===== src/rtl/multicycle_sequencer.sv =====
// Purpose : multicycle RV32I control FSM that shares one memory port between fetch and data access.
//           It also counts retired instructions.
// Latency : 3 cycles for ALU/jump/branch/U-type, 4 for a store and 5 for a load with zero-wait memory.
// Backpressure: FETCH and MEM hold with mem_req stable until the cycle in which mem_ack is high.
// Ports   : clk/reset_n (async active-low); op/funct3/funct7_5 come from the IR; br_taken comes from the
//           comparator; mem_ack completes a request; mem_req/mem_we/iord drive the memory port;
//           ir_we/pc_we/pcsel/regwrite/wbsel/alusrc/alucontrol/alu_sub drive the datapath;
//           illegal_op pulses on an unsupported opcode; instret is the retired-instruction count.
module multicycle_sequencer #(
  parameter int CNT_W = 32
) (
  input  logic             clk,
  input  logic             reset_n,
  input  logic [6:0]       op,
  input  logic [2:0]       funct3,
  input  logic             funct7_5,
  input  logic             br_taken,
  input  logic             mem_ack,
  output logic             mem_req,
  output logic             mem_we,
  output logic             iord,
  output logic             ir_we,
  output logic             pc_we,
  output logic [1:0]       pcsel,
  output logic             regwrite,
  output logic [2:0]       wbsel,
  output logic             alusrc,
  output logic [2:0]       alucontrol,
  output logic             alu_sub,
  output logic             illegal_op,
  output logic [CNT_W-1:0] instret
);

  localparam logic [6:0] OP_R     = 7'b0110011;
  localparam logic [6:0] OP_LD    = 7'b0000011;
  localparam logic [6:0] OP_ST    = 7'b0100011;
  localparam logic [6:0] OP_I     = 7'b0010011;
  localparam logic [6:0] OP_BR    = 7'b1100011;
  localparam logic [6:0] OP_JAL   = 7'b1101111;
  localparam logic [6:0] OP_JALR  = 7'b1100111;
  localparam logic [6:0] OP_AUIPC = 7'b0010111;
  localparam logic [6:0] OP_LUI   = 7'b0110111;

  typedef enum logic [2:0] {
    S_IDLE, S_FETCH, S_DECODE, S_EXEC, S_MEM, S_WB
  } state_t;

  state_t           r_state;
  state_t           w_nxt;
  logic             r_mem_req;
  logic             r_iord;
  logic             r_mem_we;
  logic [CNT_W-1:0] r_instret;
  logic             w_retire;
  logic             w_legal;

  always_comb begin
    w_legal = 1'b0;
    case (op)
      OP_R, OP_LD, OP_ST, OP_I, OP_BR, OP_JAL, OP_JALR, OP_AUIPC, OP_LUI: w_legal = 1'b1;
      default: w_legal = 1'b0;
    endcase
  end

  // Next state plus the enables that depend on mem_ack or br_taken in the current cycle.
  always_comb begin
    w_nxt      = r_state;
    w_retire   = 1'b0;
    ir_we      = 1'b0;
    pc_we      = 1'b0;
    pcsel      = 2'b00;
    regwrite   = 1'b0;
    wbsel      = 3'b000;
    alusrc     = 1'b0;
    illegal_op = 1'b0;
    case (r_state)
      S_IDLE: w_nxt = S_FETCH;
      S_FETCH: begin
        if (mem_ack) begin
          ir_we = 1'b1;
          w_nxt = S_DECODE;
        end
      end
      S_DECODE: begin
        if (w_legal) begin
          w_nxt = S_EXEC;
        end else begin
          // Skip the bad word: advance PC but do not count it as retired.
          illegal_op = 1'b1;
          pc_we      = 1'b1;
          w_nxt      = S_FETCH;
        end
      end
      S_EXEC: begin
        w_retire = 1'b1;
        case (op)
          OP_R:     regwrite = 1'b1;
          OP_I:     begin regwrite = 1'b1; alusrc = 1'b1; end
          OP_LUI:   begin regwrite = 1'b1; wbsel = 3'b011; end
          OP_AUIPC: begin regwrite = 1'b1; wbsel = 3'b100; end
          OP_JAL:   begin regwrite = 1'b1; wbsel = 3'b010; pcsel = 2'b10; end
          OP_JALR:  begin regwrite = 1'b1; wbsel = 3'b010; pcsel = 2'b11; alusrc = 1'b1; end
          OP_BR:    pcsel = br_taken ? 2'b01 : 2'b00;
          OP_LD, OP_ST: begin
            w_retire = 1'b0;
            alusrc   = 1'b1;
            w_nxt    = S_MEM;
          end
          default: begin
            // DECODE only lets legal opcodes through; recover by refetching.
            w_retire = 1'b0;
            w_nxt    = S_FETCH;
          end
        endcase
      end
      S_MEM: begin
        alusrc = 1'b1;
        if (mem_ack) begin
          if (op == OP_ST) w_retire = 1'b1;
          else             w_nxt    = S_WB;
        end
      end
      S_WB: begin
        regwrite = 1'b1;
        wbsel    = 3'b001;
        w_retire = 1'b1;
      end
      default: w_nxt = S_IDLE;
    endcase
    if (w_retire) begin
      pc_we = 1'b1;
      w_nxt = S_FETCH;
    end
  end

  // ALU control follows the IR in every state except IDLE, which keeps all outputs low.
  always_comb begin
    alucontrol = 3'b000;
    alu_sub    = 1'b0;
    if (r_state != S_IDLE) begin
      case (op)
        OP_R:  begin alucontrol = funct3; alu_sub = funct7_5; end
        OP_I:  begin alucontrol = funct3; alu_sub = funct7_5 && (funct3 == 3'b101); end
        OP_BR: alu_sub = 1'b1;
        default: ;
      endcase
    end
  end

  // Memory port controls are registered from the next state, so they stay glitch-free and
  // stable for the whole request. Async reset drops them immediately.
  always_ff @(posedge clk or negedge reset_n) begin
    if (!reset_n) begin
      r_state   <= S_IDLE;
      r_mem_req <= 1'b0;
      r_iord    <= 1'b0;
      r_mem_we  <= 1'b0;
      r_instret <= '0;
    end else begin
      r_state   <= w_nxt;
      r_mem_req <= (w_nxt == S_FETCH) || (w_nxt == S_MEM);
      r_iord    <= (w_nxt == S_MEM);
      r_mem_we  <= (w_nxt == S_MEM) && (op == OP_ST);
      if (w_retire) r_instret <= r_instret + CNT_W'(1);
    end
  end

  assign mem_req = r_mem_req;
  assign iord    = r_iord;
  assign mem_we  = r_mem_we;
  assign instret = r_instret;

endmodule


===== config.mk =====
export PLATFORM = asap7
export DESIGN_NAME = multicycle_sequencer
export DESIGN_NICKNAME = d
export VERILOG_FILES = /design/src/rtl/multicycle_sequencer.sv
export SDC_FILE = /design/constraint.sdc
export NUM_CORES = 1
export LEC_CHECK = 0
export ABC_AREA = 1
export BUFFER_PORTS_ARGS = -buffer_cell BUFx2_ASAP7_75t_R
export CAP_MARGIN = 40
export CELL_PAD_IN_SITES_DETAIL_PLACEMENT = 0
export CELL_PAD_IN_SITES_GLOBAL_PLACEMENT = 1
export CORE_UTILIZATION = 48
export CORNER = BC
export CTS_CLUSTER_SIZE = 14
export DETAILED_ROUTE_END_ITERATION = 7
export GPL_TIMING_DRIVEN = 0
export PLACE_DENSITY_LB_ADDON = 0.1
export SETUP_SLACK_MARGIN = 50.0
export SLEW_MARGIN = 20
export SYNTH_ARGS = -nofsm -noshare
export SYNTH_HDL_FRONTEND = slang
export SYNTH_SLANG_ARGS = --single-unit

===== constraint.sdc =====
# times in ps, capacitances in fF
create_clock -name clk -period 600 [get_ports clk]
set_input_delay 0 -clock clk [delete_from_list [all_inputs] [get_ports clk]]
set_output_delay 0 -clock clk [all_outputs]
set_load 2 [all_outputs]

# Word-level counts from Yosys, hierarchy flattened
# Index checks and enable logic that the tools add are counted.
[op_classes]
addsub = 1
n_eq_ne = 17
mux = 30
reduce_logical = 12
[ops]
columns = ["operator", "n"]
rows = [
  ["32-bit by 1-bit adder with 32-bit output, second input constant", 1],
  ["7-bit by 6-bit equality test with 1-bit output, second input constant", 3],
  ["7-bit equality test, second input constant", 3],
  ["3-bit two-way mux", 6],
  ["3-bit case mux with 6 select lines", 1],
  ["7-bit by 5-bit equality test with 1-bit output, second input constant", 2],
  ["1-bit two-way mux", 13],
  ["3-bit equality test, second input constant", 4],
  ["3-bit case mux with 2 select lines", 2],
  ["3-bit case mux with 3 select lines", 1],
  ["9-bit OR reduction", 1],
  ["7-bit by 2-bit equality test with 1-bit output, second input constant", 1],
  ["7-bit OR reduction", 1],
  ["3-bit by 1-bit equality test with 1-bit output, second input constant", 2],
  ["3-bit by 2-bit equality test with 1-bit output, second input constant", 2],
  ["1-bit case mux with 3 select lines", 2],
  ["2-bit case mux with 3 select lines", 1],
  ["2-bit OR reduction", 3],
  ["6-bit OR reduction", 1],
  ["2-bit two-way mux", 2],
  ["1-bit case mux with 2 select lines", 2],
  ["4-bit OR reduction", 1],
  ["3-bit zero test", 1],
  ["3-bit nonzero test", 1],
  ["other kinds (2)", 3],
]
[totals]
ff_bits = 38
input_bits = 15
output_inout_bits = 49
elab_cells = 65

# Depth between registers and ports, before layout
# Gate-level depths: netlist of the first run.
[logic_depth]
depth_word = 8
depth_mapped = 10
ltp_nobuf = 10

# Worst setup path before layout of the first run
# Ideal clock, no wire load.
[synth_path]
path_type = "reg-to-reg"
from = "register r_instret[3], in the netlist instret[3]"
to = "register r_instret[22], in the netlist instret[22]"
setup_ps = 14.7
t_arrival_ps = 195.8
t_required_ps = 585.3
setup_slack_ps = 389.6
stages_incl_launch_ff = 9
n_path_buf = 0
period_less_slack_ps = 210.4
path_cell_list = "DFFASRHQNx1 NOR2x1 NAND2x1 NOR2x2 NAND2x2 NOR2x2 NAND3x1 NOR2x1 XOR2x2"
[synth_via]
elab_chain_cells = 1
[synth_rtl]
columns = ["element", "line", "source"]
rows = [
  ["start, declared", "53", "logic [CNT_W-1:0] r_instret;"],
  ["start signal, assigned", "164", "if (w_retire) r_instret <= r_instret + CNT_W'(1);"],
  ["32-bit by 1-bit adder with 32-bit output", "164", ""],
]
# No other way between the ends.
# A chain may end at the register's enable or synchronous reset.

# Worst setup path after layout of the first run
[layout_path]
from = "register r_state[2]"
to = "output port pc_we"
[layout_via]
elab_chain_cells = 3
word_cells_on_any_way = 7
cone_classes = "eq/ne: 4; mux: 3"
[layout_rtl]
columns = ["element", "line", "source"]
rows = [
  ["start, declared", "48", "state_t r_state;"],
  ["start signal, assigned", "160", "r_state <= w_nxt;"],
  ["3-bit equality test or 3-bit by 2-bit equality test with 1-bit output (tied branches)", "76", "case (r_state)"],
  ["1-bit case mux with 3 select lines or 1-bit two-way mux (tied branches)", "76", ""],
  ["1-bit two-way mux *", "130", "if (w_retire) begin"],
  ["end, declared", "23", "output logic pc_we,"],
]
# Every way passes the cells marked *; elsewhere a longest branch is shown, timed or not.

==> flow_summary.yaml, run 1 <==
logic_synthesis:
  synth-seq-area-share_pct: 34.4
  ys_types: 33
  netlist_instances: 318
  synth.cell_area_um2: 41.9
  ys_async_sr_fraction_pct: 100
  syn_avg_cell_area_um2: 0.132
  synth-seq-cells: 38
  synthFlopType: "DFFASRHQNx1"
  yosys_warnings: 1
finish:
  final_cell_mix: "72 x BUFx2, 53 x INVx1, 41 x NOR2x1, 38 x DFFASRHQNx1, 38 x TIEHIx1"
  syn_to_final_growth_pct: 22.4
  final_layout_size_suffix_gt1_share_pct: 32.3
  final_util_pct: 60.1
  fillCellCount: 543
  layout_commonest_cell: "BUFx2"
  final_nets: 444
  design_area_um2: 51.3
  antenna_cells: 0
routing:
  drt-initial-drc-count: 23
  drc_errors: 0
  wirelength_um: 764
  ant_nets: 0
  viasPerCell: 5.76
  firstDrtPassIters: 2
  vias: 2870
  wl_per_cell_um: 1.53
grt:
  grt_pass1_wl_um: 1290
  grt_use_total_pct: 7.90
  grt_max_degree: 39
  grt_pass1_vias: 2883
  grt_overflow_total: 0
setup_path:
  required_ps: 600
  reg2reg_from: "instret[3]"
  r2r_slack_ps: 368
  timing.rr.end: "instret[22]"
  rr_worst_depth: 8
  critPathKind: "reg -> out"
  end_kind: "primary output"
  worstPathMaxFanout: 10
  worstSetupStartpointType: "flip-flop"
  crit_arrival_ps: 260
timing:
  finalCritPeriodShare_pct: 43.3
  fmax_ghz: 3.85
  slew_viol_final: 0
  max_slew_margin_pct: 60.7
  holdWs_ps: 1.96
  setup_ws_ps: 340
  clock_skew_ps: 4.03
  hold_viol_final: 0
  grt_setup_unrepaired: "no"
  finalSetupViolCount: 0
  fin_crit_ps: 260
  worstMarginPinSlew_ps: 126
  setup_tns_ps: 0
cts:
  cts_made_buffers: 5
  cts_tree: "done"
  holdBufCountCts: 4
  clock_path_buffers: 2
  postCtsSetupBuffers: 0
  h-tree-depth: 2
  ctsResizeCount: 0
  clockRootBuffer: "BUFx2"
  clock_sinks: 38
  cts.clk_slew.worst_paths_ps: 27
  clk_latency_ps: 40
run:
  maxCapViolations: 0
power_and_ir_drop:
  power.share.clock_pct: 18.7
  p_sw_uw: 151
  cellLeakagePower_nw: 30.8
  share_seq_of_total_power_pct: 35.8
  pwr-share-comb_pct: 45.5
  p_int_uw: 216
  p_sw_share_pct: 41.1
  power_density_nw_per_um2: 7160
  ir_worst_vdd_mv: 2.10
placed_design:
  place.gp.congestion: 0.533
  io_buffers: 63
  placed_area_um2: 50.1
  pre_cts_slack_ps: 373
  dp_hpwl_um: 615
die:
  rows: 34
  die_w_um: 11.3
  io_pins: 64
  die_area_um2: 129
  start_util_pct: 49.1
  die_h_um: 11.3
  core_um2: 85.3
worst_hold_path:
  min_path_type: "in -> async"
outcome:
  status: "finished clean"
-- layer usage --
| metal | vias to the layer above | global-route usage (%) | share of wire, % | routed length (µm) |
|---|---|---|---|---|
| M5 | 0 | 2.07 | 3.1 | 24 |
| M6 | 0 | 0 | 0 | 0 |
| M4 | 30 | 3.53 | 9.7 | 74 |
| M2 | 1558 | 17.7 | 40 | 308 |
| M1 | 1165 | - | - | - |
| M3 | 117 | 15.4 | 47 | 357 |
| M7 | - | 0 | 0 | 0 |
-- synthesized netlist by cell type (6+ instances only) --
| cell | count | share of area (%) |
|---|---|---|
| INVx1 | 53 | 5.5 |
| NOR2x1 | 41 | 8.6 |
| DFFASRHQNx1 | 38 | 34 |
| NAND2x1 | 34 | 7.1 |
| AND3x1 | 17 | 3.6 |
| XOR2x2 | 17 | 6.5 |
| AO21x1 | 15 | 3.1 |
| NAND3x1 | 13 | 5.0 |
| INVx2 | 10 | 1.4 |
| OAI21x1 | 9 | 2.5 |
| AND2x2 | 8 | 1.7 |
| NOR2x2 | 8 | 2.8 |
| AOI21x1 | 7 | 1.9 |
| OR4x1 | 7 | 1.7 |
| NAND2x2 | 6 | 2.1 |
| NOR3x1 | 6 | 2.3 |
-- metrics by stage --
step                      instances  power [mW]
after floorplan                 355       0.265
after global placement          486       0.300
after detailed placement        486       0.302
after CTS                       498       0.370
after global routing            498       0.382
final                           498       0.367
-- flip-flops by register name (all words and copies together) (netlist names) --
name,flops
instret,32
mem_req,1
r_state,3
mem_we,1
iord,1
-- worst max-delay path by stage --
| stage | startpoint | to | slack, ps | cells after the start |
|---|---|---|---|---|
| global route | r_state[2] | pc_we | 326 | 9 |
| global placement | instret[3] | instret[22] | 374 | 8 |
| detailed placement | instret[3] | instret[22] | 373 | 8 |
| finish | r_state[2] | pc_we | 340 | 9 |
| floorplan | instret[3] | instret[22] | 390 | 8 |
| CTS | r_state[2] | pc_we | 338 | 9 |
-- critical path: stages (launching register included) --
cell	delay, ps
DFFASRHQNx1	59
INVx1	15
AND3x1	23
NAND2x1	14
INVx1	11
AOI21x1	11
NAND2x2	26
BUFx3	28
AO21x1	15
BUFx2	15
-- logic make-up (layout without fill, tap and decap cells) --
family | count (synthesis) | count (layout) | share of synthesized area (%)
flops | 38 | 38 | 34.4
other cells | 1 | 38 | 0.104
compound gates | 39 | 39 | 10.1
buf+inv | 69 | 144 | 8.88
xor+xnor | 22 | 22 | 8.60
simple gates | 149 | 149 | 37.9
-- power groups by stage --
stage          clock network, mW  registers (mW)  logic (mW)
2_1_floorplan                  0           0.130       0.135
6_report                  0.0687           0.132       0.167
3_5_place_dp                   0           0.134       0.167
3_3_place_gp                   0           0.134       0.166
4_1_cts                   0.0694           0.132       0.168
5_1_grt                   0.0722           0.134       0.176
-- area by class of cell --
class                           count  area [µm²]  area share [%]
Multi-Input combinational cell    210        23.7            46.2
Clock buffer                        7       0.831            1.62
Buffer                              4       0.642            1.25
Tap cell                           68        1.98            3.87
Inverter                           65        3.08            6.00
Sequential cell                    38        14.4            28.1
Timing Repair Buffer               67        4.88            9.53
Clock inverter                      1      0.0729           0.142
Tie cell                           38        1.66            3.24
(Power assumes the default switching activity.)
==> run 2: changes to the inputs <==
--- a/config.mk
+++ b/config.mk
@@ -10,7 +10,7 @@
 export CAP_MARGIN = 40
 export CELL_PAD_IN_SITES_DETAIL_PLACEMENT = 0
 export CELL_PAD_IN_SITES_GLOBAL_PLACEMENT = 1
-export CORE_UTILIZATION = 48
+export CORE_UTILIZATION = 40
 export CORNER = BC
 export CTS_CLUSTER_SIZE = 14
 export DETAILED_ROUTE_END_ITERATION = 7
==> constraint.sdc (replaced) <==
# times in ps, capacitances in fF
create_clock -name clk -period 210 [get_ports clk]
set_input_delay 0 -clock clk [delete_from_list [all_inputs] [get_ports clk]]
set_output_delay 0 -clock clk [all_outputs]
set_load 2 [all_outputs]
==> flow_summary.yaml, run 2 (synthesis results as in run 1) <==
grt:
  grt_use_total_pct: 7.55
  groute.layer.m2.usage_pct: 15.8
  top_usage_layer: "M3"
  m3_usage_pct: 16.0
  grt_overflow_total: 0
  grt_pass1_wl_um: 1440
  m4_usage_pct: 2.81
  grt_max_degree: 39
  grt_pass1_vias: 3048
setup_path:
  crit_arrival_ps: 244
  end_kind: "flip-flop"
  cp_top_family: "buffers and inverters"
  crit_top_cell: "BUFx6f"
  timing.rr.end: "instret[31]"
  critPathKind: "reg -> reg"
  crit_buf_inv: 4
  slowest_stage: "DFFASRHQNx1"
  slowest_delay_ps: 56
  worstPathMaxFanout: 8
  worstPathCellList: "INVx2 > AND3x1 > BUFx6f > OAI21x1 > NAND2x2 > BUFx6f > BUFx6f > NAND3x2 > XOR2x2"
  endpoint: "instret[31]"
  required_ps: 238
  r2r_slack_ps: -5
  crit_cells: 9
  reg2reg_from: "r_state[1]"
  critPathLaunch: "r_state[1]"
  rr_worst_depth: 9
  worstSetupStartpointType: "flip-flop"
timing:
  max_slew_margin_pct: 59.7
  setup_ws_ps: -5.21
  grt_setup_unrepaired: "yes"
  fmax_ghz: 4.65
  hold_viol_final: 0
  finalCritPeriodShare_pct: 102
  slew_viol_final: 0
  clock_skew_ps: 3.51
  fin_crit_ps: 215
  finalSetupViolCount: 7
  holdWs_ps: 1.38
  worstMarginPinSlew_ps: 129
power_and_ir_drop:
  cellLeakagePower_nw: 40.6
  ir_worst_vdd_mv: 6.90
  power_density_nw_per_um2: 19100
die:
  core_um2: 101
  die_h_um: 12.2
  rows: 37
  start_util_pct: 41.3
  die_w_um: 12.2
  die_area_um2: 150
  io_pins: 64
routing:
  drc_errors: 0
  drt-initial-drc-count: 32
  vias: 3092
  wirelength_um: 879
  ant_nets: 0
  wl_per_cell_um: 1.60
  firstDrtPassIters: 2
  viasPerCell: 5.63
run:
  maxCapViolations: 0
cts:
  clk_latency_ps: 41
  cts.clk_slew.worst_paths_ps: 28
  clockRootBuffer: "BUFx2"
  clock_path_buffers: 2
  cts_tree: "done"
  clock_sinks: 38
  h-tree-depth: 2
  cts_made_buffers: 5
finish:
  final_nets: 489
  final_util_pct: 58.0
  antenna_cells: 0
  layout_commonest_cell: "BUFx2"
  final_layout_size_suffix_gt1_share_pct: 46.1
  largest_reg_flops: 32
  design_area_um2: 58.8
  fillCellCount: 605
  syn_to_final_growth_pct: 40.4
  final_cell_mix: "61 x BUFx2, 48 x INVx1, 43 x BUFx3, 38 x DFFASRHQNx1, 38 x TIEHIx1"
placed_design:
  dp_hpwl_um: 637
  placed_area_um2: 50.5
  place.gp.congestion: 0.517
  io_buffers: 63
worst_hold_path:
  min_path_type: "in -> async"
outcome:
  violations: "negative setup slack"
  status: "complete, but fails checks"
## run 2: changes by cell type in the layout (fill, tap and decap cells not counted), moves of 4 or more
cell / delta
INVx1: -5
NOR2x2: +14
NAND2x1: -10
BUFx6f: +11
NAND3x2: +4
NOR2x1: -14
BUFx3: +42
NAND2x2: +10
NAND3x1: -4
INVx2: +4
BUFx2: -11
## run 2: report_power, final
group,switching [mW],internal [mW],total (mW)
clock network,0.0995,0.0591,0.159
logic,0.315,0.286,0.602
registers,0.0630,0.302,0.364
total,0.478,0.647,1.12
## run 2: repair_timing
action	4_1_cts	5_1_grt
setup endpoints to repair	51	51
hold endpoints to repair	40	0
resized for setup	48	21
setup buffers	35	7
hold buffers	5	0
pin swaps	25	20
gates cloned	2	0
## run 2: worst min-delay path by stage
stage	startpoint	end	slack (ps)	cells after the start
floorplan	reset_n	instret[0]	-17	0
detailed placement	mem_ack	r_state[1]	26	3
finish	reset_n	instret[31]	1	3
global route	reset_n	instret[31]	2	3
CTS	reset_n	instret[31]	2	3
global placement	mem_ack	r_state[1]	25	3
## run 2: worst register-to-register path: stages, from the launching register on
cell         delay, ps
DFFASRHQNx1         56
INVx2               11
AND3x1              21
BUFx6f              16
OAI21x1             13
NAND2x2             14
BUFx6f              21
BUFx6f              19
NAND3x2              8
XOR2x2              25
## run 2: area by class of cell
type                    instances  area (µm²)  area share, %
repair buffers                112        9.97           17.0
flip-flops and latches         38        14.4           24.5
inverters                      65        3.16           5.38
tie cells                      38        1.66           2.83
multi-input cells             210        25.9           44.1
clock inverters                 2       0.146          0.248
clock buffers                   6       0.539          0.917
well taps                      74        2.16           3.67
plain buffers                   4       0.816           1.39
## run 2: stage by stage
stage          power (mW)  setup TNS, ps  cells  setup slack, ps
6_report             1.12          -14.2    549            -5.21
5_1_grt              1.17           -102    549            -12.4
4_1_cts              1.10              0    542            0.143
3_5_place_dp        0.865           -133    492            -11.9
3_3_place_gp        0.863          -76.6    492            -10.5
2_1_floorplan       0.759              0    355             6.88
## run 2: per-layer routing
| metal | up-vias | part of all wire [%] | wire, µm |
|---|---|---|---|
| M3 | 126 | 51 | 447 |
| M6 | 0 | 0 | 0 |
| M4 | 36 | 8.0 | 70 |
| M5 | 0 | 3.5 | 31 |
| M2 | 1681 | 38 | 330 |
| M1 | 1249 | - | - |
| M7 | - | 0 | 0 |
==> run 3: changes to the inputs <==
--- a/config.mk
+++ b/config.mk
@@ -16,6 +16,7 @@
 export DETAILED_ROUTE_END_ITERATION = 7
 export GPL_TIMING_DRIVEN = 0
 export PLACE_DENSITY_LB_ADDON = 0.1
+export RECOVER_POWER = 50
 export SETUP_SLACK_MARGIN = 50.0
 export SLEW_MARGIN = 20
 export SYNTH_ARGS = -nofsm -noshare
==> flow_summary.yaml, run 3 (synthesis results as in run 1) <==
routing:
  wirelength_um: 879
  wl_per_cell_um: 1.60
  ant_nets: 0
  viasPerCell: 5.63
  vias: 3092
  firstDrtPassIters: 2
  drt-initial-drc-count: 32
  drc_errors: 0
finish:
  design_area_um2: 58.8
  final_layout_size_suffix_gt1_share_pct: 45.9
  antenna_cells: 0
  final_nets: 489
  syn_to_final_growth_pct: 40.4
  layout_commonest_cell: "BUFx2"
  fillCellCount: 606
  fin_cells: 549
  final_cell_mix: "61 x BUFx2, 49 x INVx1, 43 x BUFx3, 38 x DFFASRHQNx1, 38 x TIEHIx1"
  largest_reg_flops: 32
cts:
  h-tree-depth: 2
  clock_path_buffers: 2
  clockRootBuffer: "BUFx2"
  cts.clk_slew.worst_paths_ps: 28
  clock_sinks: 38
  cts_made_buffers: 5
  cts_tree: "done"
  clk_latency_ps: 41
timing:
  slew_viol_final: 0
  fmax_ghz: 4.65
  setup_ws_ps: -5.21
  clock_skew_ps: 3.51
  finalCritPeriodShare_pct: 102
  fin_crit_ps: 215
  finalSetupViolCount: 7
  hold_viol_final: 0
  worstMarginPinSlew_ps: 129
  max_slew_margin_pct: 59.7
  grt_setup_unrepaired: "yes"
placed_design:
  placed_area_um2: 50.5
  dp.cells: 492
  pre_cts_slack_ps: -11.9
  dp_hpwl_um: 637
  io_buffers: 63
  place.gp.congestion: 0.517
die:
  die_h_um: 12.2
  core_um2: 101
  io_pins: 64
  die_area_um2: 150
  start_util_pct: 41.3
  rows: 37
  die_w_um: 12.2
grt:
  grt_pass1_wl_um: 1440
  grt_pass1_vias: 3048
  grt_overflow_total: 0
  grt_use_total_pct: 7.55
  grt_max_degree: 39
setup_path:
  crit_top_cell: "BUFx6f"
  crit_buf_inv: 4
  slowest_delay_ps: 56
  reg2reg_from: "r_state[1]"
  required_ps: 238
  crit_arrival_ps: 244
  timing.rr.end: "instret[31]"
  worstPathMaxFanout: 8
  end_kind: "flip-flop"
  slowest_stage: "DFFASRHQNx1"
  r2r_slack_ps: -5
  cp_top_family: "buffers and inverters"
  worstSetupStartpointType: "flip-flop"
  rr_worst_depth: 9
  worstPathCellList: "INVx2 > AND3x1 > BUFx6f > OAI21x1 > NAND2x2 > BUFx6f > BUFx6f > NAND3x2 > XOR2x2"
  critPathKind: "reg -> reg"
outcome:
  violations: "negative setup slack"
  status: "complete, but fails checks"
power_and_ir_drop:
  ir_worst_vdd_mv: 6.90
  total_power_mw: 1.12
  cellLeakagePower_nw: 40.5
  power_density_nw_per_um2: 19100
worst_hold_path:
  min_path_type: "in -> async"
run:
  maxCapViolations: 0
## run 3: cell types whose count changed in the layout (fill, tap and decap cells not counted)
cell   delta
INVx2     -1
INVx1     +1
## run 3: worst register-to-register path, stage delays in order, from the launching register on
cell         delay [ps]
DFFASRHQNx1          56
INVx2                11
AND3x1               21
BUFx6f               16
OAI21x1              13
NAND2x2              14
BUFx6f               21
BUFx6f               19
NAND3x2               8
XOR2x2               25
## run 3: through the flow
stage | hold slack [ps] | TNS, ps | util (%)
after detailed placement | 25.7 | -133 | 49.8
after global routing | 1.67 | -102 | 58.0
after floorplan | -16.9 | 0 | -
after global placement | 25.4 | -76.6 | 49.8
final | 1.38 | -14.2 | 58.0
after CTS | 2.42 | 0 | 56.4
## run 3: what timing repair did
item,in CTS,in global routing
setup endpoints to repair,51,51
pin swaps,25,20
resized for setup,48,21
hold buffers,5,0
gates cloned,2,0
hold endpoints to repair,40,0
setup buffers,35,7
## run 3: worst max-delay path by stage
stage	start	cells past startpoint	to	slack (ps)
detailed placement	r_state[2]	8	instret[0]	-12
global route	r_state[1]	8	pc_we	-12
global placement	instret[6]	7	instret[28]	-11
floorplan	r_state[2]	8	instret[0]	7
CTS	r_state[2]	9	pc_we	0.1
finish	r_state[1]	9	instret[31]	-5
## run 3: power by group
group	internal (mW)	switching [mW]
clock network	0.0591	0.0995
logic	0.286	0.315
registers	0.302	0.0629
total	0.647	0.478
## run 3: cell type report
type	instances	area, µm²	area share [%]
clock buffers	6	0.539	0.918
plain buffers	4	0.816	1.39
well taps	74	2.16	3.67
clock inverters	2	0.146	0.248
inverters	65	3.15	5.36
tie cells	38	1.66	2.83
repair buffers	112	9.97	17.0
flip-flops and latches	38	14.4	24.5
multi-input cells	210	25.9	44.1
## run 3: per-layer routing
metal / vias up / GRT usage, % / wire (µm)
M6: 0 / 0 / 0
M4: 36 / 2.81 / 70
M1: 1249 / - / -
M2: 1681 / 15.8 / 330
M5: 0 / 2.02 / 31
M7: - / 0 / 0
M3: 126 / 16.0 / 447
